The PDK used here is ASAP7 with modified .lib files: the timing, capacitance and power values were changed, while the .lef, .gds and wire RC files are unchanged. All results below are for the modified .lib, and differ from what the original PDK gives.

--- src/rtl/decode_table.sv ---
// Shared decode definitions for the EX stage: multiply/divide operation
// encoding, R-type funct codes and the muldiv_unit state encoding.
package decode_table;

  // R-type funct field values that select the multiply/divide unit
  localparam logic [5:0] R_MULT  = 6'b011000;
  localparam logic [5:0] R_MULTU = 6'b011001;
  localparam logic [5:0] R_DIV   = 6'b011010;
  localparam logic [5:0] R_DIVU  = 6'b011011;

  typedef enum logic [2:0] {
    MD_NONE  = 3'd0,
    MD_MULT  = 3'd1,
    MD_MULTU = 3'd2,
    MD_DIV   = 3'd3,
    MD_DIVU  = 3'd4
  } md_op_t;

  typedef enum logic [1:0] {
    IDLE = 2'd0,
    CALC = 2'd1,
    DONE = 2'd2
  } md_state_t;

  // Signed variants need magnitude conversion and sign correction
  function automatic logic md_is_signed(md_op_t op);
    return (op == MD_MULT) || (op == MD_DIV);
  endfunction

  function automatic logic md_is_div(md_op_t op);
    return (op == MD_DIV) || (op == MD_DIVU);
  endfunction

endpackage

--- src/rtl/muldiv_signfix.sv ---
// Conditional two's-complement negate. Used as abs() on the operands and
// as the sign correction of the product, quotient and remainder.
module muldiv_signfix #(
  parameter int WIDTH = 32
) (
  input  logic [WIDTH-1:0] val_i,
  input  logic             neg_i,
  output logic [WIDTH-1:0] res_o
);

  // Negate when requested; -2^(W-1) maps onto itself, which reads
  // correctly as the unsigned magnitude 2^(W-1).
  always_comb begin
    res_o = val_i;
    if (neg_i) begin
      res_o = ~val_i + WIDTH'(1);
    end
  end

endmodule

--- src/rtl/muldiv_unit.sv ---
// Iterative multiply/divide unit: one bit per cycle, shift-add multiply and
// restoring divide on magnitudes, sign correction on the way out.
//
// Handshake: a request is taken when start && ready && op != MD_NONE &&
// !cancel in the same cycle; operands are only sampled on that cycle. busy
// is high while iterating, done pulses for one cycle when hi/lo (and
// div_by_zero) are updated. cancel drops the request/operation and returns
// to IDLE next cycle without touching hi/lo.
module muldiv_unit
  import decode_table::*;
#(
  parameter int WIDTH = 32,
  parameter int CNT_W = $clog2(WIDTH + 1)
) (
  input  logic             clk,
  input  logic             rst_n,
  input  logic             start,
  input  md_op_t           op,
  input  logic [WIDTH-1:0] src_a,
  input  logic [WIDTH-1:0] src_b,
  input  logic             cancel,
  output logic             ready,
  output logic             busy,
  output logic             done,
  output logic [WIDTH-1:0] hi,
  output logic [WIDTH-1:0] lo,
  output logic             div_by_zero,
  output md_state_t        state_o
);

  localparam logic [CNT_W-1:0] LAST_ITER = CNT_W'(WIDTH - 1);

  md_state_t            state_q, state_d;
  logic [CNT_W-1:0]     cnt_q, cnt_d;
  logic                 is_div_q, is_div_d;
  logic                 neg_res_q, neg_res_d;   // result (product/quotient) sign
  logic                 neg_rem_q, neg_rem_d;   // remainder follows dividend
  logic [WIDTH-1:0]     mcand_q, mcand_d;       // multiplicand or divisor magnitude
  logic [2*WIDTH-1:0]   acc_q, acc_d;           // product, or quotient in low half
  logic [WIDTH-1:0]     rem_q, rem_d;           // partial remainder
  logic [WIDTH-1:0]     hi_q, hi_d;
  logic [WIDTH-1:0]     lo_q, lo_d;
  logic                 dbz_q, dbz_d;

  logic                 accept;
  logic                 a_neg, b_neg;
  logic [WIDTH-1:0]     abs_a, abs_b;

  logic [WIDTH:0]       mul_sum;
  logic [2*WIDTH-1:0]   mul_next;
  logic [WIDTH:0]       div_shift;
  logic [WIDTH:0]       div_diff;
  logic                 div_take;
  logic [WIDTH-1:0]     div_rem_next;
  logic [WIDTH-1:0]     div_quo_next;

  logic [2*WIDTH-1:0]   prod_fix;
  logic [WIDTH-1:0]     quo_fix;
  logic [WIDTH-1:0]     rem_fix;

  assign ready       = (state_q == IDLE) || (state_q == DONE);
  assign busy        = (state_q == CALC);
  assign done        = (state_q == DONE);
  assign hi          = hi_q;
  assign lo          = lo_q;
  assign div_by_zero = dbz_q;
  assign state_o     = state_q;

  assign accept = start && ready && (op != MD_NONE) && !cancel;
  assign a_neg  = md_is_signed(op) && src_a[WIDTH-1];
  assign b_neg  = md_is_signed(op) && src_b[WIDTH-1];

  // Operand magnitudes on entry
  muldiv_signfix #(.WIDTH(WIDTH)) u_abs_a (.val_i(src_a), .neg_i(a_neg), .res_o(abs_a));
  muldiv_signfix #(.WIDTH(WIDTH)) u_abs_b (.val_i(src_b), .neg_i(b_neg), .res_o(abs_b));

  // One iteration of both datapaths; the FSM picks which one to keep
  always_comb begin
    mul_sum      = {1'b0, acc_q[2*WIDTH-1:WIDTH]} + (acc_q[0] ? {1'b0, mcand_q} : '0);
    mul_next     = {mul_sum, acc_q[WIDTH-1:1]};
    div_shift    = {rem_q, acc_q[WIDTH-1]};
    div_diff     = div_shift - {1'b0, mcand_q};
    div_take     = ~div_diff[WIDTH];
    div_rem_next = div_take ? div_diff[WIDTH-1:0] : div_shift[WIDTH-1:0];
    div_quo_next = {acc_q[WIDTH-2:0], div_take};
  end

  // Sign correction applied to the final iteration's values
  muldiv_signfix #(.WIDTH(2*WIDTH)) u_fix_prod (.val_i(mul_next), .neg_i(neg_res_q), .res_o(prod_fix));
  muldiv_signfix #(.WIDTH(WIDTH)) u_fix_quo (.val_i(div_quo_next), .neg_i(neg_res_q), .res_o(quo_fix));
  muldiv_signfix #(.WIDTH(WIDTH)) u_fix_rem (.val_i(div_rem_next), .neg_i(neg_rem_q), .res_o(rem_fix));

  // Next-state, datapath load/step and result capture
  always_comb begin
    state_d   = state_q;
    cnt_d     = cnt_q;
    is_div_d  = is_div_q;
    neg_res_d = neg_res_q;
    neg_rem_d = neg_rem_q;
    mcand_d   = mcand_q;
    acc_d     = acc_q;
    rem_d     = rem_q;
    hi_d      = hi_q;
    lo_d      = lo_q;
    dbz_d     = dbz_q;

    case (state_q)
      IDLE, DONE: begin
        if (accept) begin
          is_div_d  = md_is_div(op);
          neg_res_d = a_neg ^ b_neg;
          neg_rem_d = a_neg;
          cnt_d     = '0;
          rem_d     = '0;
          if (md_is_div(op) && (src_b == '0)) begin
            // Deterministic divide-by-zero result, no iteration
            state_d = DONE;
            hi_d    = src_a;
            lo_d    = '1;
            dbz_d   = 1'b1;
          end else if (md_is_div(op)) begin
            state_d = CALC;
            mcand_d = abs_b;
            acc_d   = {{WIDTH{1'b0}}, abs_a};
          end else begin
            state_d = CALC;
            mcand_d = abs_a;
            acc_d   = {{WIDTH{1'b0}}, abs_b};
          end
        end else if (state_q == DONE) begin
          state_d = IDLE;
        end
      end
      CALC: begin
        cnt_d = cnt_q + CNT_W'(1);
        if (is_div_q) begin
          acc_d = {acc_q[2*WIDTH-1:WIDTH], div_quo_next};
          rem_d = div_rem_next;
        end else begin
          acc_d = mul_next;
        end
        if (cnt_q == LAST_ITER) begin
          state_d = DONE;
          dbz_d   = 1'b0;
          if (is_div_q) begin
            hi_d = rem_fix;
            lo_d = quo_fix;
          end else begin
            hi_d = prod_fix[2*WIDTH-1:WIDTH];
            lo_d = prod_fix[WIDTH-1:0];
          end
        end
      end
      default: state_d = IDLE;
    endcase

    // Flush overrides everything and never publishes a result
    if (cancel) begin
      state_d = IDLE;
      hi_d    = hi_q;
      lo_d    = lo_q;
      dbz_d   = dbz_q;
    end
  end

  // State and datapath registers
  always_ff @(posedge clk or negedge rst_n) begin
    if (!rst_n) begin
      state_q   <= IDLE;
      cnt_q     <= '0;
      is_div_q  <= 1'b0;
      neg_res_q <= 1'b0;
      neg_rem_q <= 1'b0;
      mcand_q   <= '0;
      acc_q     <= '0;
      rem_q     <= '0;
      hi_q      <= '0;
      lo_q      <= '0;
      dbz_q     <= 1'b0;
    end else begin
      state_q   <= state_d;
      cnt_q     <= cnt_d;
      is_div_q  <= is_div_d;
      neg_res_q <= neg_res_d;
      neg_rem_q <= neg_rem_d;
      mcand_q   <= mcand_d;
      acc_q     <= acc_d;
      rem_q     <= rem_d;
      hi_q      <= hi_d;
      lo_q      <= lo_d;
      dbz_q     <= dbz_d;
    end
  end

endmodule

--- config.mk ---
export PLATFORM = asap7
export DESIGN_NAME = muldiv_unit
export DESIGN_NICKNAME = d
export VERILOG_FILES = /design/src/rtl/decode_table.sv /design/src/rtl/muldiv_signfix.sv /design/src/rtl/muldiv_unit.sv
export SDC_FILE = /design/constraint.sdc
export NUM_CORES = 1
export LEC_CHECK = 0
export BUFFER_PORTS_ARGS = -buffer_cell BUFx2_ASAP7_75t_R
export CORE_MARGIN = 1
export CORE_UTILIZATION = 36
export CORNER = TC
export CTS_CLUSTER_SIZE = 28
export DETAILED_ROUTE_END_ITERATION = 10
export PLACE_DENSITY = 0.63
export SLEW_MARGIN = 20
export SYNTH_ARGS = -nofsm -noshare
export SYNTH_HDL_FRONTEND = slang
export SYNTH_HIERARCHICAL = 1
export SYNTH_MINIMUM_KEEP_SIZE = 0
export SYNTH_SLANG_ARGS = --single-unit
export TC_NLDM_LIB_FILES = /design/modified/asap7sc7p5t_AO_RVT_TT_nldm_211120.lib /design/modified/asap7sc7p5t_INVBUF_RVT_TT_nldm_220122.lib /design/modified/asap7sc7p5t_OA_RVT_TT_nldm_211120.lib /design/modified/asap7sc7p5t_SIMPLE_RVT_TT_nldm_211120.lib /design/modified/asap7sc7p5t_SEQ_RVT_TT_nldm_220123.lib
--- constraint.sdc ---
# times in ps, capacitances in fF
create_clock -name clk -period 1247 [get_ports clk]
set_clock_uncertainty 10 [all_clocks]
set_input_delay 124.7 -clock clk [delete_from_list [all_inputs] [get_ports clk]]
set_output_delay 124.7 -clock clk [all_outputs]
set_load 1 [all_outputs]
--- asap7_excerpts/config.mk ---
# Some lines of asap7/config.mk
# The design's config.mk overrides what is set with ?=.
export DONT_USE_CELLS          = *x1p*_ASAP7* *xp*_ASAP7*
export DONT_USE_CELLS          += SDF* ICG*
export IO_PLACER_H             ?= M4
export IO_PLACER_V             ?= M5
export MIN_ROUTING_LAYER       ?= M2
export MIN_CLK_ROUTING_LAYER   ?= M4
export MAX_ROUTING_LAYER       ?= M7
--- asap7_excerpts/tech.lef ---
# Some lines of asap7/lef/asap7_tech_1x_201209.lef
LAYER M1
  TYPE ROUTING ;
  DIRECTION VERTICAL ;
  PITCH 0.036 ;
  WIDTH 0.018 ;
END M1
LAYER M2
  TYPE ROUTING ;
  DIRECTION HORIZONTAL ;
  WIDTH 0.018 ;
  PITCH 0.045 0.036 ;
END M2
LAYER M3
  TYPE ROUTING ;
  DIRECTION VERTICAL ;
  PITCH 0.036 ;
  WIDTH 0.018 ;
END M3
LAYER M4
  TYPE ROUTING ;
  DIRECTION HORIZONTAL ;
  PITCH 0.048 ;
  WIDTH 0.024 ;
END M4
LAYER M5
  TYPE ROUTING ;
  DIRECTION VERTICAL ;
  PITCH 0.048 ;
  WIDTH 0.024 ;
END M5
LAYER M6
  TYPE ROUTING ;
  DIRECTION HORIZONTAL ;
  PITCH 0.064 ;
  WIDTH 0.032 ;
END M6
LAYER M7
  TYPE ROUTING ;
  DIRECTION VERTICAL ;
  PITCH 0.064 ;
  WIDTH 0.032 ;
  TYPE ROUTING ;
  DIRECTION VERTICAL ;
END M7
# Some lines of asap7/lef/asap7sc7p5t_28_R_1x_220121a.lef
SITE asap7sc7p5t
  CLASS CORE ;
  SIZE 0.054 BY 0.270 ;
END asap7sc7p5t
--- asap7_excerpts/setRC.tcl ---
# Some lines of asap7/setRC.tcl
# kohm/um and fF/um, for estimates until the routed wires are extracted.
set_layer_rc -layer M2 -resistance 4.62311E-02 -capacitance 1.84542E-01
set_layer_rc -layer M3 -resistance 3.63251E-02 -capacitance 1.53955E-01
set_layer_rc -layer M4 -resistance 2.03083E-02 -capacitance 1.89434E-01
set_layer_rc -layer M5 -resistance 1.93005E-02 -capacitance 1.71593E-01
set_layer_rc -layer M6 -resistance 1.18619E-02 -capacitance 1.76146E-01
set_layer_rc -layer M7 -resistance 1.25311E-02 -capacitance 1.47030E-01
set_wire_rc -signal -resistance 3.23151E-02 -capacitance 1.73323E-01
set_wire_rc -clock -resistance 5.13971E-02 -capacitance 1.44549E-01
--- asap7_excerpts/modified/cells.lib ---
/* modified .lib (not the original values) */
/* Excerpt of the modified library that the flow read. Cells: for some kinds of gate, the type with
   the most instances after synthesis of run 1. It also covers part of the worst setup path after
   layout of run 1. Some of that path's arcs have their delay table, with only the index points near
   the path's slews and loads. Of an arc's conditions, only those that set its delay on the path are
   kept. Further tables are examples, with their first few index points only. Units and nominal
   conditions, the same in each file, are given once. Other cells, attributes and tables are
   omitted. */
/* /design/modified/asap7sc7p5t_AO_RVT_TT_nldm_211120.lib (modified) */
library (asap7sc7p5t_AO_RVT_TT_nldm_211120) {
  delay_model : table_lookup;
  capacitive_load_unit (1,ff);
  leakage_power_unit : "1pW";
  time_unit : "1ps";
  voltage_unit : "1V";
  nom_voltage : 0.7;
  lu_table_template (delay_template_7x7_x1) {
    variable_1 : input_net_transition;
    variable_2 : total_output_net_capacitance;
  }
  power_lut_template (power_template_7x7_x1) {
    variable_1 : input_transition_time;
    variable_2 : total_output_net_capacitance;
  }
  cell (AO21x1_ASAP7_75t_R) {
    area : 0.08748;
    leakage_power () {
      value : 188.066;
    }
    pin (Y) {
      direction : output;
      function : "(A1 * A2) + (B)";
      timing () {
        related_pin : "B";
        timing_sense : positive_unate;
        timing_type : combinational;
        when : "(!A1 * A2)";
        cell_rise (delay_template_7x7_x1) {
          index_1 ("10, 20, 40, 80");
          index_2 ("0.72, 1.44, 2.88");
          values ( \
            "12.8771, 15.4424, 20.2998", \
            "15.3409, 17.914, 22.7813", \
            "18.7826, 21.3965, 26.3161", \
            "23.4563, 26.1352, 31.0229" \
          );
        }
      }
      internal_power () {
        related_pin : "B";
        when : "(!A1 * !A2)";
        rise_power (power_template_7x7_x1) {
          index_1 ("5, 10");
          index_2 ("0.72, 1.44");
          values ( \
            "0.0838898, 0.0872546", \
            "0.080437, 0.0836117" \
          );
        }
      }
    }
    pin (A1) {
      direction : input;
      capacitance : 0.511543;
    }
    pin (A2) {
      direction : input;
      capacitance : 0.524418;
    }
    pin (B) {
      direction : input;
      capacitance : 0.525078;
    }
  }
}
/* /design/modified/asap7sc7p5t_INVBUF_RVT_TT_nldm_220122.lib (modified) */
library (asap7sc7p5t_INVBUF_RVT_TT_nldm_211120) {
  lu_table_template (delay_template_7x7_x1) {
    variable_1 : input_net_transition;
    variable_2 : total_output_net_capacitance;
  }
  cell (BUFx2_ASAP7_75t_R) {
    area : 0.0729;
    leakage_power () {
      value : 200.546;
    }
    pin (Y) {
      direction : output;
      function : "A";
      timing () {
        related_pin : "A";
        timing_sense : positive_unate;
        timing_type : combinational;
        cell_rise (delay_template_7x7_x1) {
          index_1 ("5, 10, 20");
          index_2 ("1.44, 2.88");
          values ( \
            "19.5386, 23.364", \
            "21.5895, 25.3346", \
            "25.3168, 29.0871" \
          );
        }
      }
    }
    pin (A) {
      direction : input;
      capacitance : 0.507565;
    }
  }
  cell (INVx1_ASAP7_75t_R) {
    area : 0.04374;
    leakage_power () {
      value : 58.321;
    }
    pin (Y) {
      direction : output;
      function : "!A";
      timing () {
        related_pin : "A";
        timing_sense : negative_unate;
        timing_type : combinational;
        cell_rise (delay_template_7x7_x1) {
          index_1 ("80, 160, 320");
          index_2 ("1.44, 2.88, 5.76");
          values ( \
            "41.06, 56.5614, 79.3066", \
            "55.9249, 77.4691, 109.165", \
            "75.9822, 105.498, 150.164" \
          );
        }
      }
    }
    pin (A) {
      direction : input;
      capacitance : 0.669522;
    }
  }
}
/* /design/modified/asap7sc7p5t_OA_RVT_TT_nldm_211120.lib (modified) */
library (asap7sc7p5t_OA_RVT_TT_nldm_211120) {
  lu_table_template (delay_template_7x7_x1) {
    variable_1 : input_net_transition;
    variable_2 : total_output_net_capacitance;
  }
  cell (OA211x2_ASAP7_75t_R) {
    area : 0.11664;
    pin (Y) {
      direction : output;
      function : "(A1 * B * C) + (A2 * B * C)";
      timing () {
        related_pin : "A1";
        timing_sense : positive_unate;
        timing_type : combinational;
        cell_fall (delay_template_7x7_x1) {
          index_1 ("20, 40");
          index_2 ("1.44, 2.88, 5.76");
          values ( \
            "47.935, 53.3106, 61.9847", \
            "54.6909, 59.9968, 68.6011" \
          );
        }
      }
    }
    pin (A1) {
      direction : input;
      capacitance : 0.492973;
    }
    pin (A2) {
      direction : input;
      capacitance : 0.522077;
    }
    pin (B) {
      direction : input;
      capacitance : 0.39775;
    }
    pin (C) {
      direction : input;
      capacitance : 0.408499;
    }
  }
  cell (OA21x2_ASAP7_75t_R) {
    area : 0.10206;
    leakage_power () {
      value : 218.721;
    }
    pin (Y) {
      direction : output;
      function : "(A1 * B) + (A2 * B)";
    }
    pin (A1) {
      direction : input;
      capacitance : 0.560231;
    }
    pin (A2) {
      direction : input;
      capacitance : 0.59074;
    }
    pin (B) {
      direction : input;
      capacitance : 0.578381;
    }
  }
}
/* /design/modified/asap7sc7p5t_SIMPLE_RVT_TT_nldm_211120.lib (modified) */
library (asap7sc7p5t_SIMPLE_RVT_TT_nldm_211120) {
  lu_table_template (delay_template_7x7_x1) {
    variable_1 : input_net_transition;
    variable_2 : total_output_net_capacitance;
  }
  power_lut_template (power_template_7x7_x1) {
    variable_1 : input_transition_time;
    variable_2 : total_output_net_capacitance;
  }
  cell (AND2x2_ASAP7_75t_R) {
    area : 0.08748;
    leakage_power () {
      value : 205.207;
    }
    pin (Y) {
      direction : output;
      function : "(A * B)";
      timing () {
        related_pin : "A";
        timing_sense : positive_unate;
        timing_type : combinational;
        cell_fall (delay_template_7x7_x1) {
          index_1 ("10, 20, 40");
          index_2 ("1.44, 2.88, 5.76, 11.52");
          values ( \
            "25.6355, 29.4454, 35.6303, 47.2024", \
            "29.9951, 33.6672, 39.894, 51.3937", \
            "37.831, 41.6088, 47.8969, 59.4198" \
          );
        }
      }
    }
    pin (A) {
      direction : input;
      capacitance : 0.468826;
    }
    pin (B) {
      direction : input;
      capacitance : 0.510532;
    }
  }
  cell (MAJx2_ASAP7_75t_R) {
    area : 0.13122;
    leakage_power () {
      value : 273.331;
    }
    pin (Y) {
      direction : output;
      function : "(A * B) + (A * C) + (B * C)";
      timing () {
        related_pin : "B";
        timing_sense : positive_unate;
        timing_type : combinational;
        when : "(!A * C)";
        cell_rise (delay_template_7x7_x1) {
          index_1 ("80, 160");
          index_2 ("1.44, 2.88");
          values ( \
            "60.9217, 66.3658", \
            "76.8768, 82.5462" \
          );
        }
      }
    }
    pin (A) {
      direction : input;
      capacitance : 0.585666;
    }
    pin (B) {
      direction : input;
      capacitance : 1.10516;
    }
    pin (C) {
      direction : input;
      capacitance : 0.93983;
    }
  }
  cell (NAND2x1_ASAP7_75t_R) {
    area : 0.08748;
    leakage_power () {
      value : 114.044;
    }
    pin (Y) {
      direction : output;
      function : "(!A) + (!B)";
      timing () {
        related_pin : "B";
        timing_sense : negative_unate;
        timing_type : combinational;
        cell_fall (delay_template_7x7_x1) {
          index_1 ("10, 20, 40");
          index_2 ("1.44, 2.88");
          values ( \
            "15.0008, 21.0452", \
            "19.1388, 25.9087", \
            "24.6728, 33.824" \
          );
        }
      }
    }
    pin (A) {
      direction : input;
      capacitance : 1.29714;
    }
    pin (B) {
      direction : input;
      capacitance : 1.29733;
    }
  }
  cell (NOR2x1_ASAP7_75t_R) {
    area : 0.08748;
    leakage_power () {
      value : 164.126;
    }
    pin (Y) {
      direction : output;
      function : "(!A * !B)";
      timing () {
        related_pin : "A";
        timing_sense : negative_unate;
        timing_type : combinational;
        cell_rise (delay_template_7x7_x1) {
          index_1 ("5, 10, 20");
          index_2 ("0.72, 1.44, 2.88");
          values ( \
            "7.59685, 9.89336, 14.4175", \
            "8.8276, 11.1422, 15.6899", \
            "10.7817, 13.3573, 17.9294" \
          );
        }
      }
    }
    pin (A) {
      direction : input;
      capacitance : 0.951292;
    }
    pin (B) {
      direction : input;
      capacitance : 0.966321;
    }
  }
  cell (OR4x1_ASAP7_75t_R) {
    area : 0.10206;
    leakage_power () {
      value : 118.14;
    }
    pin (Y) {
      direction : output;
      function : "(A) + (B) + (C) + (D)";
      timing () {
        related_pin : "C";
        timing_sense : positive_unate;
        timing_type : combinational;
        cell_fall (delay_template_7x7_x1) {
          index_1 ("20, 40, 80");
          index_2 ("0.72, 1.44, 2.88");
          values ( \
            "39.4341, 43.5609, 50.2157", \
            "43.331, 47.4445, 54.0885", \
            "49.3937, 53.691, 60.5943" \
          );
        }
      }
    }
    pin (A) {
      direction : input;
      capacitance : 0.625984;
    }
    pin (B) {
      direction : input;
      capacitance : 0.579448;
    }
    pin (C) {
      direction : input;
      capacitance : 0.575166;
    }
    pin (D) {
      direction : input;
      capacitance : 0.595594;
    }
  }
  cell (TIEHIx1_ASAP7_75t_R) {
    area : 0.04374;
    leakage_power () {
      value : 2.11317;
    }
    pin (H) {
      direction : output;
      function : "1";
    }
  }
  cell (XNOR2x2_ASAP7_75t_R) {
    area : 0.16038;
    leakage_power () {
      value : 288.575;
    }
    pin (Y) {
      direction : output;
      function : "(A * B) + (!A * !B)";
      internal_power () {
        related_pin : "B";
        when : "!A";
        rise_power (power_template_7x7_x1) {
          index_1 ("5, 10");
          index_2 ("1.44, 2.88, 5.76");
          values ( \
            "0.612114, 0.621911, 0.631539", \
            "0.607165, 0.616556, 0.625831" \
          );
        }
      }
    }
    pin (A) {
      direction : input;
      capacitance : 1.20609;
    }
    pin (B) {
      direction : input;
      capacitance : 1.16603;
    }
  }
  cell (XOR2x2_ASAP7_75t_R) {
    area : 0.16038;
    pin (Y) {
      direction : output;
      function : "(A * !B) + (!A * B)";
      timing () {
        related_pin : "B";
        timing_sense : negative_unate;
        timing_type : combinational;
        when : "A";
        cell_rise (delay_template_7x7_x1) {
          index_1 ("20, 40");
          index_2 ("1.44, 2.88");
          values ( \
            "53.9673, 59.3872", \
            "62.3705, 67.8844" \
          );
        }
      }
    }
    pin (A) {
      direction : input;
      capacitance : 1.14184;
    }
    pin (B) {
      direction : input;
      capacitance : 1.20532;
    }
  }
}
/* /design/modified/asap7sc7p5t_SEQ_RVT_TT_nldm_220123.lib (modified) */
library (asap7sc7p5t_SEQ_RVT_TT_nldm_220123) {
  lu_table_template (delay_template_7x7) {
    variable_1 : input_net_transition;
    variable_2 : total_output_net_capacitance;
  }
  power_lut_template (passive_power_template_7x1) {
    variable_1 : input_transition_time;
  }
  cell (DFFASRHQNx1_ASAP7_75t_R) {
    area : 0.37908;
    leakage_power () {
      value : 568.453;
    }
    pin (QN) {
      direction : output;
      function : "IQN";
      timing () {
        related_pin : "CLK";
        timing_sense : non_unate;
        timing_type : rising_edge;
        cell_fall (delay_template_7x7) {
          index_1 ("10, 20");
          index_2 ("11.52, 23.04");
          values ( \
            "131.032, 179.886", \
            "135.272, 184.128" \
          );
        }
      }
    }
    pin (CLK) {
      direction : input;
      capacitance : 0.490673;
      internal_power () {
        when : "(!D * !RESETN * !SETN * !QN)";
        rise_power (passive_power_template_7x1) {
          index_1 ("5, 10");
          values ( \
            "0.250993, 0.248262" \
          );
        }
      }
    }
    pin (D) {
      direction : input;
      capacitance : 0.59538;
    }
    pin (RESETN) {
      direction : input;
      capacitance : 0.784177;
    }
    pin (SETN) {
      direction : input;
      capacitance : 1.14422;
    }
    ff (IQN,IQNN) {
      clear : "!SETN";
      clocked_on : "CLK";
      next_state : "!D";
      preset : "!RESETN";
    }
  }
}
(results with the modified .lib)
* The excerpt's cells in the synthesized netlist of run 1
** Cells by type
- AO21x1 :: number 281, total area 24.582 um^2
- OA21x2 :: number 229, total area 23.372 um^2
- INVx1 :: number 215, total area 9.404 um^2
- DFFASRHQNx1 :: number 204, total area 77.332 um^2
- BUFx2 :: number 202, total area 14.726 um^2
- XNOR2x2 :: number 184, total area 29.510 um^2
- AND2x2 :: number 169, total area 14.784 um^2
- NAND2x1 :: number 146, total area 12.772 um^2
- OR4x1 :: number 139, total area 14.186 um^2
- XOR2x2 :: number 133, total area 21.331 um^2
- OA211x2 :: number 91, total area 10.614 um^2
- NOR2x1 :: number 55, total area 4.811 um^2
- MAJx2 :: number 41, total area 5.380 um^2
- TIEHIx1 :: number 1, total area 0.044 um^2
- other types (36) :: number 679, total area 82.290 um^2
- total :: number 2769, total area 345.138 um^2

* Worst setup path after layout of run 1, arc by arc
Extracted parasitics: loads include the wires, and delays are computed at the effective capacitance, not at the whole load.
** Launch
- Path kind :: reg-to-reg
- Launch clock arrival :: 99.8 ps
** Arcs
- DFFASRHQNx1 :: pins CLK -> QN, edges rise -> fall, input wire delay 0.0 ps, input transition 18.8 ps, load capacitance 12.58 fF, arc delay 137.3 ps, arrival at the output 237.1 ps
- INVx1 :: pins A -> Y, edges fall -> rise, input wire delay 4.3 ps, input transition 132.9 ps, load capacitance 4.54 fF, arc delay 86.6 ps, arrival at the output 328.1 ps
- MAJx2 :: pins B -> Y, edges rise -> rise, input wire delay 0.3 ps, input transition 108.4 ps, load capacitance 1.37 fF, arc delay 66.3 ps, arrival at the output 394.7 ps
- NAND2x1 :: pins B -> Y, edges rise -> fall, input wire delay 0.1 ps, input transition 20.3 ps, load capacitance 2.02 fF, arc delay 21.9 ps, arrival at the output 416.7 ps
- OA211x2 :: pins C -> Y, edges fall -> fall, input wire delay 0.1 ps, input transition 46.6 ps, load capacitance 1.06 fF, arc delay 69.4 ps, arrival at the output 486.2 ps
- OA22x2 :: pins B1 -> Y, edges fall -> fall, input wire delay 0.1 ps, input transition 19.3 ps, load capacitance 5.00 fF, arc delay 51.0 ps, arrival at the output 537.4 ps
- OR3x1 :: pins B -> Y, edges fall -> fall, input wire delay 1.2 ps, input transition 38.6 ps, load capacitance 1.50 fF, arc delay 39.3 ps, arrival at the output 577.8 ps
- AND2x2 :: pins A -> Y, edges fall -> fall, input wire delay 0.2 ps, input transition 18.1 ps, load capacitance 3.62 fF, arc delay 34.3 ps, arrival at the output 612.3 ps
- OA211x2 :: pins A1 -> Y, edges fall -> fall, input wire delay 0.6 ps, input transition 20.9 ps, load capacitance 1.15 fF, arc delay 47.1 ps, arrival at the output 660.0 ps
- XNOR2x2 :: pins B -> Y, edges fall -> fall, input wire delay 0.1 ps, input transition 19.4 ps, load capacitance 5.40 fF, arc delay 53.9 ps, arrival at the output 714.1 ps
- OR5x1 :: pins A -> Y, edges fall -> fall, input wire delay 1.8 ps, input transition 38.9 ps, load capacitance 2.60 fF, arc delay 55.3 ps, arrival at the output 771.2 ps
- OR4x1 :: pins C -> Y, edges fall -> fall, input wire delay 0.5 ps, input transition 30.9 ps, load capacitance 1.47 fF, arc delay 45.8 ps, arrival at the output 817.5 ps
- OR5x1 :: pins E -> Y, edges fall -> fall, input wire delay 0.1 ps, input transition 20.3 ps, load capacitance 1.14 fF, arc delay 51.6 ps, arrival at the output 869.2 ps
- OA31x2 :: pins A3 -> Y, edges fall -> fall, input wire delay 0.0 ps, input transition 19.5 ps, load capacitance 1.48 fF, arc delay 37.7 ps, arrival at the output 906.9 ps
- XOR2x2 :: pins B -> Y, edges fall -> rise, input wire delay 0.2 ps, input transition 26.6 ps, load capacitance 0.66 fF, arc delay 53.8 ps, arrival at the output 960.9 ps
- AND2x2 :: pins B -> Y, edges rise -> rise, input wire delay 0.1 ps, input transition 14.2 ps, load capacitance 1.71 fF, arc delay 27.1 ps, arrival at the output 988.0 ps
- AO21x1 :: pins B -> Y, edges rise -> rise, input wire delay 0.3 ps, input transition 21.0 ps, load capacitance 0.72 fF, arc delay 15.5 ps, arrival at the output 1003.7 ps
- OA211x2 :: pins A2 -> Y, edges rise -> rise, input wire delay 0.1 ps, input transition 11.0 ps, load capacitance 0.69 fF, arc delay 34.1 ps, arrival at the output 1037.9 ps
- AO21x1 :: pins B -> Y, edges rise -> rise, input wire delay 0.1 ps, input transition 21.1 ps, load capacitance 0.65 fF, arc delay 15.3 ps, arrival at the output 1053.3 ps
** At the end point
- Arrival :: 1053.3 ps
- Data required time :: 1315.1 ps
- Path slack :: 261.8 ps

(results with the modified .lib)
==> results.txt, run 1 <==
status: complete, no violations
total iterations of the first detailed-routing run: 5
time the final worst path needs with I/O delays and setup: 985 ps
overall via count from detail_route: 28,000
main flop type after synthesis: DFFASRHQNx1_ASAP7_75t_R
TritonCTS clock tree: done
GP Congestion: 0.616
syn avg cell area: 0.125 um^2
Arrival @ worst endpoint: 1053 ps
number of distinct standard cells referenced by the synthesized netlist: 50
remaining antenna violation count after routing: 0
Max Slew Vio Count: 0
Slew @ Worst Pin: 277 ps
required time worst endpoint: 1315 ps
CP Capture Type: flip-flop
clock transition at the register clock pins on the worst setup and hold paths after CTS: 19 ps
setup repair after global routing missed its margin: no
internal power: 1.11 mW
cell area after synthesis: 345 um^2
post-detailed-routing wire length: 10,500 um
Post-layout nets: 2,998
die span in y: 33.0 um
number of cells upsized or downsized after cts: 0
critical setup path kind: reg -> reg
Switching Power: 910 uW
CP max FO: 13
FFs w/ async S/R, synth: 1.00
startpoint kind of the worst setup timing path: flip-flop
Period Utilization, post-route: 0.790
final standard cell utilization of the core: 0.381
width of the die: 33.0 um
global-route wire length before repair: 14,900 um
Seq pwr share: 0.189
synth cell count leaders: AO21x1_ASAP7_75t_R, OA21x2_ASAP7_75t_R, INVx1_ASAP7_75t_R
cts bufs inserted: 16
vias per std cell: 8.69
slew margin rel.: 0.133
proportion of layout cells with a drive suffix above 1: 0.437
power density over cell area: 5560 mW/mm^2
residual overflow from global routing: 0
row cnt: 114
HP Class: in -> async
cell count of the worst reg-to-reg path: 18
Syn. warnings: 37
M2 Routed Length: 3740 um
top-count cell post-synth: AO21x1_ASAP7_75t_R
Power, Total: 2.02 mW
source-to-sink clock delay at the later pin of the worst-skew pair: 101 ps
clock power share: 0.095
number of buffers added to fix hold violations after cts: 0
worst flop-to-flop path startpoint: mcand_q[6]
number of antenna diodes: 0
peak clock frequency supported by timing: 1020 MHz
cell chosen for the clock root: BUFx8_ASAP7_75t_R
GRT Resource Usage Total: 0.111
final hold vios: 0
launch point of the critical path: mcand_q[6]
average routed wire per standard cell: 3.25 um
detailed placement HPWL: 7930 um
number of buffers on the longest clock path: 3
top area cells in the synthesized netlist: DFFASRHQNx1_ASAP7_75t_R, XNOR2x2_ASAP7_75t_R, AO21x1_ASAP7_75t_R
static leakage: 385 nW
sequential area share after synthesis: 0.224
Top Ports: 141
number of levels the H-tree was split into: 1
initial standard-cell utilization of the core: 0.363
routed wl M4: 1280 um
number of buffers inserted by port buffering: 140
largest net degree at the start of global routing: 83
clk sinks: 204
final routed DRC violation total: 0
switch share: 0.451
max cap viols: 0
largest area contributor in the synthesized netlist: DFFASRHQNx1_ASAP7_75t_R
Syn-to-layout area delta: 5.04%
count of buffers added by post-CTS timing repair for setup: 0
combinational share of power: 0.717
final setup violation count: 0
synthesis-stage register bit count: 204
final setup TNS: 0 ps
Iteration-0 DRC Markers: 823
count of mapped cells out of synthesis: 2,769
IR Drop Worst-Case VDD: 1830 uV
core region area: 951 um^2
via count of the first global-routing pass: 23,600
overall die area: 0.00109 mm^2
M3 routed wirelength: 5200 um
fraction of post-synthesis cell area in the top cell type by area: 0.224
[path summary, 6_finish.rpt]
check | to | slack, ps
hold reg to reg | hi[8] | 74
setup reg to reg | hi[31] | 262
min in group clk | state_o[0] | 50
max in group asynchronous | acc_q[9] | 946
hold / removal | acc_q[58] | 10
setup / recovery | hi[31] | 262
[layer usage]
metal,part of all wire,GRT usage
M3,0.50,0.232
M4,0.12,0.0327
M7,0,0
M2,0.36,0.259
M5,0.023,0.0143
M6,0,0
[cell type report]
| class | count | area, um^2 |
|---|---|---|
| multi-input combinational | 2108 | 239 |
| timing repair buffer | 171 | 13.6 |
| clock buffer | 19 | 5.21 |
| tap | 286 | 8.34 |
| sequential | 204 | 77.3 |
| fill | 4809 | 588 |
| clock inverter | 7 | 0.510 |
| tie | 204 | 8.92 |
| inverter | 220 | 9.90 |
[cells by family after synthesis]
group | Yosys count | share of synthesized area
AOI/OAI and AO/OA | 846 | 0.274
xor gates and xnor gates | 346 | 0.162
adders and majority gates | 43 | 0.0168
buffers and inverters | 456 | 0.0842
DFF | 204 | 0.224
other | 1 | 0.000127
and+or+nand+nor | 873 | 0.238
[through the flow]
stage / cell area [um^2] / worst slack, ps / instances / hold slack [ps]
2_1_floorplan: 354 / 177 / 2972 / 70.4
3_3_place_gp: 356 / 285 / 3191 / 73.8
3_5_place_dp: 356 / 282 / 3191 / 73.8
4_1_cts: 362 / 277 / 3217 / 6.35
5_1_grt: 363 / 253 / 3219 / 5.82
6_report: 363 / 262 / 3219 / 9.82
[critical path, cell delays in order, from the launching register on]
cell,delay [ps]
DFFASRHQNx1_ASAP7_75t_R,137
INVx1_ASAP7_75t_R,87
MAJx2_ASAP7_75t_R,66
NAND2x1_ASAP7_75t_R,22
OA211x2_ASAP7_75t_R,69
OA22x2_ASAP7_75t_R,51
OR3x1_ASAP7_75t_R,39
AND2x2_ASAP7_75t_R,34
OA211x2_ASAP7_75t_R,47
XNOR2x2_ASAP7_75t_R,54
OR5x1_ASAP7_75t_R,55
OR4x1_ASAP7_75t_R,46
OR5x1_ASAP7_75t_R,52
OA31x2_ASAP7_75t_R,38
XOR2x2_ASAP7_75t_R,54
AND2x2_ASAP7_75t_R,27
AO21x1_ASAP7_75t_R,15
OA211x2_ASAP7_75t_R,34
AO21x1_ASAP7_75t_R,15
[power by group through the flow]
stage | clock network [mW] | logic, mW | registers [mW]
floorplan | 0 | 1.30 | 0.333
global placement | 0 | 1.42 | 0.383
detailed placement | 0 | 1.42 | 0.384
CTS | 0.191 | 1.43 | 0.380
global route | 0.197 | 1.49 | 0.386
finish | 0.191 | 1.44 | 0.381
[flip-flops by register name (all words and copies together) (netlist names)]
name / cells
acc_q: 64
cnt_q: 6
div_by_zero: 1
hi: 32
is_div_q: 1
lo: 32
mcand_q: 32
neg_rem_q: 1
neg_res_q: 1
rem_q: 32
state_o: 2
[layout by cell type, fill, tap and decap left out, drive strengths merged, types with 143 or more instances in the layout]
cell type,synthesis,routed
AND2,193,193
AO21,281,281
BUF,236,190
DFFASRHQN,204,204
INV,220,227
NAND2,146,146
OA21,229,229
OR4,143,143
TIEHI,1,204
XNOR2,213,213
Power figures use the tool's default switching activity.
==> inputs of run 2 (changes only) <==
Clock period 1247 ps to 910 ps, I/O delays scaled along.
(results with the modified .lib)
==> run 2 against run 1 <==
- power is 40% higher
- sequential cell count stayed put
- clock power is 41% higher
- global-route usage is 0.11 points lower
- cell area is 1.8% higher
- critical path depth is 1 higher
- clock-buffer cell count is 1 higher
- non-clock buffer count is 69 higher
- register-to-register slack worse by 240 ps
- largest cell class unchanged
==> results.txt, run 2 (synthesis gave the netlist of run 1 again) <==
status: complete, no violations
largest net degree at the start of global routing: 86
global-route wire length before repair: 14,900 um
remaining antenna violation count after routing: 0
Iteration-0 DRC Markers: 752
die span in y: 33.0 um
final instance count without filler cells: 3,290
CP Capture Type: flip-flop
via count of the first global-routing pass: 23,900
cell count of the worst reg-to-reg path: 19
time the final worst path needs with I/O delays and setup: 890 ps
commonest cells after routing, fill and taps aside: AO21x1_ASAP7_75t_R, OA21x2_ASAP7_75t_R, INVx1_ASAP7_75t_R, DFFASRHQNx1_ASAP7_75t_R, TIEHIx1_ASAP7_75t_R
static leakage: 397 nW
number of antenna diodes: 0
Slew @ Worst Pin: 246 ps
Post-Place Cells: 3,259
cell chosen for the clock root: BUFx8_ASAP7_75t_R
post-detailed-routing wire length: 10,300 um
detailed placement HPWL: 7910 um
TritonCTS clock tree: done
internal power: 1.56 mW
Period Utilization, post-route: 0.978
Max Slew Vio Count: 0
total iterations of the first detailed-routing run: 4
startpoint kind of the worst setup timing path: flip-flop
number of flip-flops under the largest register name: 64
peak clock frequency supported by timing: 1120 MHz
setup repair after global routing missed its margin: no
switch share: 0.446
Power, Total: 2.82 mW
overall die area: 0.00109 mm^2
width of the die: 33.0 um
HP Class: in -> async
combinational share of power: 0.733
clock power share: 0.096
cts bufs inserted: 16
number of levels the H-tree was split into: 1
number of buffers on the longest clock path: 3
Seq pwr share: 0.171
vias per std cell: 8.53
initial standard-cell utilization of the core: 0.363
clock transition at the register clock pins on the worst setup and hold paths after CTS: 20 ps
average routed wire per standard cell: 3.14 um
row cnt: 114
slew margin rel.: 0.233
r2r setup slk: 20 ps
power density over cell area: 7640 mW/mm^2
residual overflow from global routing: 0
final setup violation count: 0
reg-to-reg endpoint: hi[21]
CP max FO: 5
Post-layout nets: 3,067
IR Drop Worst-Case VDD: 2430 uV
most flop-heavy register: acc_q
source-to-sink clock delay at the later pin of the worst-skew pair: 101 ps
GRT Resource Usage Total: 0.110
max cap viols: 0
proportion of layout cells with a drive suffix above 1: 0.450
Syn-to-layout area delta: 6.95%
Switching Power: 1.26 mW
Top Ports: 141
number of buffers inserted by port buffering: 140
core region area: 951 um^2
critical setup path kind: reg -> reg
GP Congestion: 0.614
Arrival @ worst endpoint: 954 ps
most frequent standard cell in the layout excluding fill and tap cells: AO21x1_ASAP7_75t_R
overall via count from detail_route: 28,100
required time worst endpoint: 973 ps
clk sinks: 204
final standard cell utilization of the core: 0.388
final hold vios: 0
final routed DRC violation total: 0
worst flop-to-flop path startpoint: mcand_q[0]
==> run 2: cell types whose count changed in the layout (fill, tap and decap cells not counted) <==
cell,delta
CKINVDCx8_ASAP7_75t_R,+1
BUFx3_ASAP7_75t_R,+64
INVx4_ASAP7_75t_R,+1
CKINVDCx5p33_ASAP7_75t_R,+1
INVx3_ASAP7_75t_R,+1
INVx2_ASAP7_75t_R,-4
BUFx4f_ASAP7_75t_R,+2
BUFx16f_ASAP7_75t_R,-2
BUFx6f_ASAP7_75t_R,+4
INVx5_ASAP7_75t_R,+1
BUFx2_ASAP7_75t_R,+2
==> run 2: power groups by stage <==
stage	registers (mW)	clock network [mW]	logic, mW
global route	0.491	0.279	2.13
CTS	0.483	0.270	2.05
global placement	0.488	0	2.04
floorplan	0.457	0	1.80
detailed placement	0.489	0	2.04
finish	0.483	0.270	2.07
==> run 2: worst max-delay path by stage <==
| stage | from | end | slack [ps] | cells after the start |
|---|---|---|---|---|
| 2_1_floorplan | acc_q[0] | hi[31] | -30 | 25 |
| 3_5_place_dp | acc_q[0] | hi[31] | 11 | 20 |
| 6_report | mcand_q[0] | hi[21] | 20 | 19 |
| 3_3_place_gp | acc_q[0] | hi[31] | 18 | 20 |
| 5_1_grt | mcand_q[0] | hi[31] | 0.6 | 20 |
| 4_1_cts | acc_q[0] | hi[29] | 1 | 19 |
==> run 2: routing by layer <==
layer  up-vias  wire [um]  global-route usage
M7           -          0                   0
M6           2          4                   0
M5           4        206              0.0111
M4         172       1290              0.0359
M3        2084       5090               0.228
M2       15900       3740               0.258
M1        9955          -                   -
==> run 2: what timing repair did <==
| action | 4_1_cts | 5_1_grt |
|---|---|---|
| hold endpoints to repair | 46 | 0 |
| gates resized for setup | 0 | 5 |
| setup buffers | 0 | 2 |
| endpoints found under the setup margin | 0 | 9 |
| hold buffers | 1 | 0 |
==> run 2: final cells by class <==
class / instances / area, um^2
Tie cell: 204 / 8.92
Clock inverter: 8 / 1.14
Fill cell: 4722 / 582
Multi-Input combinational cell: 2108 / 239
Timing Repair Buffer: 240 / 19.4
Tap cell: 286 / 8.34
Inverter: 220 / 9.94
Clock buffer: 20 / 5.28
Sequential cell: 204 / 77.3
==> run 2: through the flow <==
step / worst slack (ps) / setup TNS [ps] / cell area, um^2 / hold slack, ps
2_1_floorplan: -29.8 / -158 / 355 / 54.3
3_3_place_gp: 18.4 / 0 / 362 / 74.2
3_5_place_dp: 10.9 / 0 / 362 / 73.9
4_1_cts: 1.07 / 0 / 369 / 3.48
5_1_grt: 0.562 / 0 / 369 / 4.45
6_report: 19.7 / 0 / 369 / 6.62
==> run 2: critical path, cell delays in order (launching register included) <==
cell and delay (ps):
DFFASRHQNx1_ASAP7_75t_R 95, OR3x1_ASAP7_75t_R 48, FAx1_ASAP7_75t_R 60, NAND2x1_ASAP7_75t_R 30, MAJx2_ASAP7_75t_R 49, OA21x2_ASAP7_75t_R 40, AOI21x1_ASAP7_75t_R 25, OAI22x1_ASAP7_75t_R 29
OA21x2_ASAP7_75t_R 53, OA22x2_ASAP7_75t_R 47, XNOR2x2_ASAP7_75t_R 49, OR5x1_ASAP7_75t_R 56, OR2x2_ASAP7_75t_R 36, OR5x1_ASAP7_75t_R 53, OA21x2_ASAP7_75t_R 40, XOR2x2_ASAP7_75t_R 48
AND2x2_ASAP7_75t_R 27, AO21x1_ASAP7_75t_R 15, OA211x2_ASAP7_75t_R 33, AO21x1_ASAP7_75t_R 15
==> inputs of run 3 (changes only) <==
Settings changed: CTS_BUF_LIST set to BUFx8_ASAP7_75t_R BUFx16f_ASAP7_75t_R.
(results with the modified .lib)
==> run 3 against run 2 <==
- die area did not move
- sequential cell count unchanged
- fmax about the same
- hold slack about the same
- clock-buffer cell count decreased by 2
- utilization stayed put
- register-to-register slack about the same
- sequential power is essentially flat
- global-route usage did not move
- final cell count unchanged
- clock power about the same
==> results.txt, run 3 (synthesis gave the netlist of run 1 again) <==
status: complete, no violations
setup repair after global routing missed its margin: no
number of flip-flops under the largest register name: 64
startpoint kind of the worst setup timing path: flip-flop
ordered cell list for the critical path: OR3x1 > FAx1 > NAND2x1 > MAJx2 > OA21x2 > AOI21x1 > OAI22x1 > OA21x2 > OA22x2 > XNOR2x2 > OR5x1 > OR2x2 > OR5x1 > OA21x2 > XOR2x2 > AND2x2 > AO21x1 > OA211x2 > AO21x1
most frequent standard cell in the layout excluding fill and tap cells: AO21x1_ASAP7_75t_R
core region area: 951 um^2
largest net degree at the start of global routing: 86
critical setup path kind: reg -> reg
cell chosen for the clock root: BUFx8_ASAP7_75t_R
power density over cell area: 7640 mW/mm^2
clock transition at the register clock pins on the worst setup and hold paths after CTS: 20 ps
combinational share of power: 0.733
detailed placement HPWL: 7910 um
worst slack at placement: 10.9 ps
peak clock frequency supported by timing: 1120 MHz
Syn-to-layout area delta: 6.95%
overall via count from detail_route: 28,100
slew margin rel.: 0.236
cts bufs inserted: 16
Iteration-0 DRC Markers: 748
overall die area: 0.00109 mm^2
via count of the first global-routing pass: 23,900
number of buffers on the longest clock path: 3
time the final worst path needs with I/O delays and setup: 890 ps
Top Ports: 141
Post-Place Cells: 3,259
max incr delay on CP: 95 ps
proportion of layout cells with a drive suffix above 1: 0.449
Seq pwr share: 0.171
remaining antenna violation count after routing: 0
Switching Power: 1.26 mW
final setup violation count: 0
commonest cells after routing, fill and taps aside: AO21x1_ASAP7_75t_R, OA21x2_ASAP7_75t_R, INVx1_ASAP7_75t_R, DFFASRHQNx1_ASAP7_75t_R, TIEHIx1_ASAP7_75t_R
required time worst endpoint: 974 ps
average routed wire per standard cell: 3.14 um
Arrival @ worst endpoint: 954 ps
number of buffers inserted by port buffering: 140
worst path buffer plus inverter count: 0
cell type group with the largest total delay on the critical path: compound AO/OA/AOI/OAI gates
CP Capture Type: flip-flop
CP max FO: 5
total iterations of the first detailed-routing run: 4
vias per std cell: 8.53
GRT Resource Usage Total: 0.110
TritonCTS clock tree: done
die span in y: 33.0 um
final instance count without filler cells: 3,290
GP Congestion: 0.614
Period Utilization, post-route: 0.978
clock power share: 0.096
number of levels the H-tree was split into: 1
source-to-sink clock delay at the later pin of the worst-skew pair: 103 ps
cell count of the worst reg-to-reg path: 19
most flop-heavy register: acc_q
clk sinks: 204
Post-layout nets: 3,067
Slew @ Worst Pin: 244 ps
final hold vios: 0
final standard cell utilization of the core: 0.388
row cnt: 114
worst flop-to-flop path startpoint: mcand_q[0]
number of antenna diodes: 0
residual overflow from global routing: 0
switch share: 0.446
final routed DRC violation total: 0
reg-to-reg endpoint: hi[21]
initial standard-cell utilization of the core: 0.363
static leakage: 397 nW
CP most frequent cell: OA21x2_ASAP7_75t_R
Filler Cells Inserted: 4,721
max cap viols: 0
Max Slew Vio Count: 0
register area: 77.3 um^2
Final WS setup: 19.8 ps
width of the die: 33.0 um
r2r setup slk: 20 ps
post-detailed-routing wire length: 10,300 um
internal power: 1.56 mW
launch point of the critical path: mcand_q[0]
global-route wire length before repair: 14,900 um
HP Class: in -> async
cell with the largest stage delay on the worst path: DFFASRHQNx1_ASAP7_75t_R
area of the multi-input gates: 239 um^2
IR Drop Worst-Case VDD: 2430 uV
run 3: cell type report:
| cell class | instances | area share |
|---|---|---|
| clock buffer | 18 | 0.0141 |
| clock inverter | 10 | 0.00332 |
| inverter | 220 | 0.0269 |
| multi-input combinational | 2108 | 0.647 |
| sequential | 204 | 0.209 |
| tap | 286 | 0.0226 |
| tie | 204 | 0.0242 |
| timing repair buffer | 240 | 0.0527 |
run 3: worst reg2reg max path, delay by kind of cell, from the launching register on:
family / cells / stage delay (ps)
flip-flops: 1 / 95
AO/OA/AOI/OAI: 9 / 301
AND/OR/NAND/NOR: 6 / 252
XOR/XNOR: 2 / 97
adder cells (fa/ha/maj): 2 / 109
run 3: worst max-delay path by stage:
stage | end | slack (ps) | depth (start not counted)
floorplan | hi[31] | -30 | 25
global placement | hi[31] | 18 | 20
detailed placement | hi[31] | 11 | 20
CTS | hi[29] | 1 | 19
global route | hi[31] | 0.6 | 20
finish | hi[21] | 20 | 19
run 3: metal layers:
metal	track usage	routed length, um	part of all wire
M2	0.258	3730	0.36
M3	0.228	5090	0.49
M4	0.0359	1300	0.13
M5	0.0111	204	0.020
M6	0	4	0.00039
M7	0	0	0
run 3: what timing repair did:
item	in CTS	in global routing
resized for setup	0	5
hold buffers	1	0
endpoints found under the setup margin	0	9
hold endpoints to repair	46	0
setup buffers	0	2
run 3: stage by stage:
step	hold WS [ps]	TNS [ps]	power, mW	area (um^2)
final	6.59	0	2.82	369
after global routing	4.45	0	2.90	369
after CTS	3.48	0	2.80	369
after detailed placement	73.9	0	2.53	362
after global placement	74.2	0	2.53	362
after floorplan	54.3	-158	2.25	355
run 3: power groups by stage:
stage | sequential [mW] | combinational [mW] | clock (mW)
after detailed placement | 0.489 | 2.04 | 0
after CTS | 0.483 | 2.05 | 0.270
after global placement | 0.488 | 2.04 | 0
after floorplan | 0.457 | 1.80 | 0
after global routing | 0.491 | 2.13 | 0.279
final | 0.483 | 2.07 | 0.270
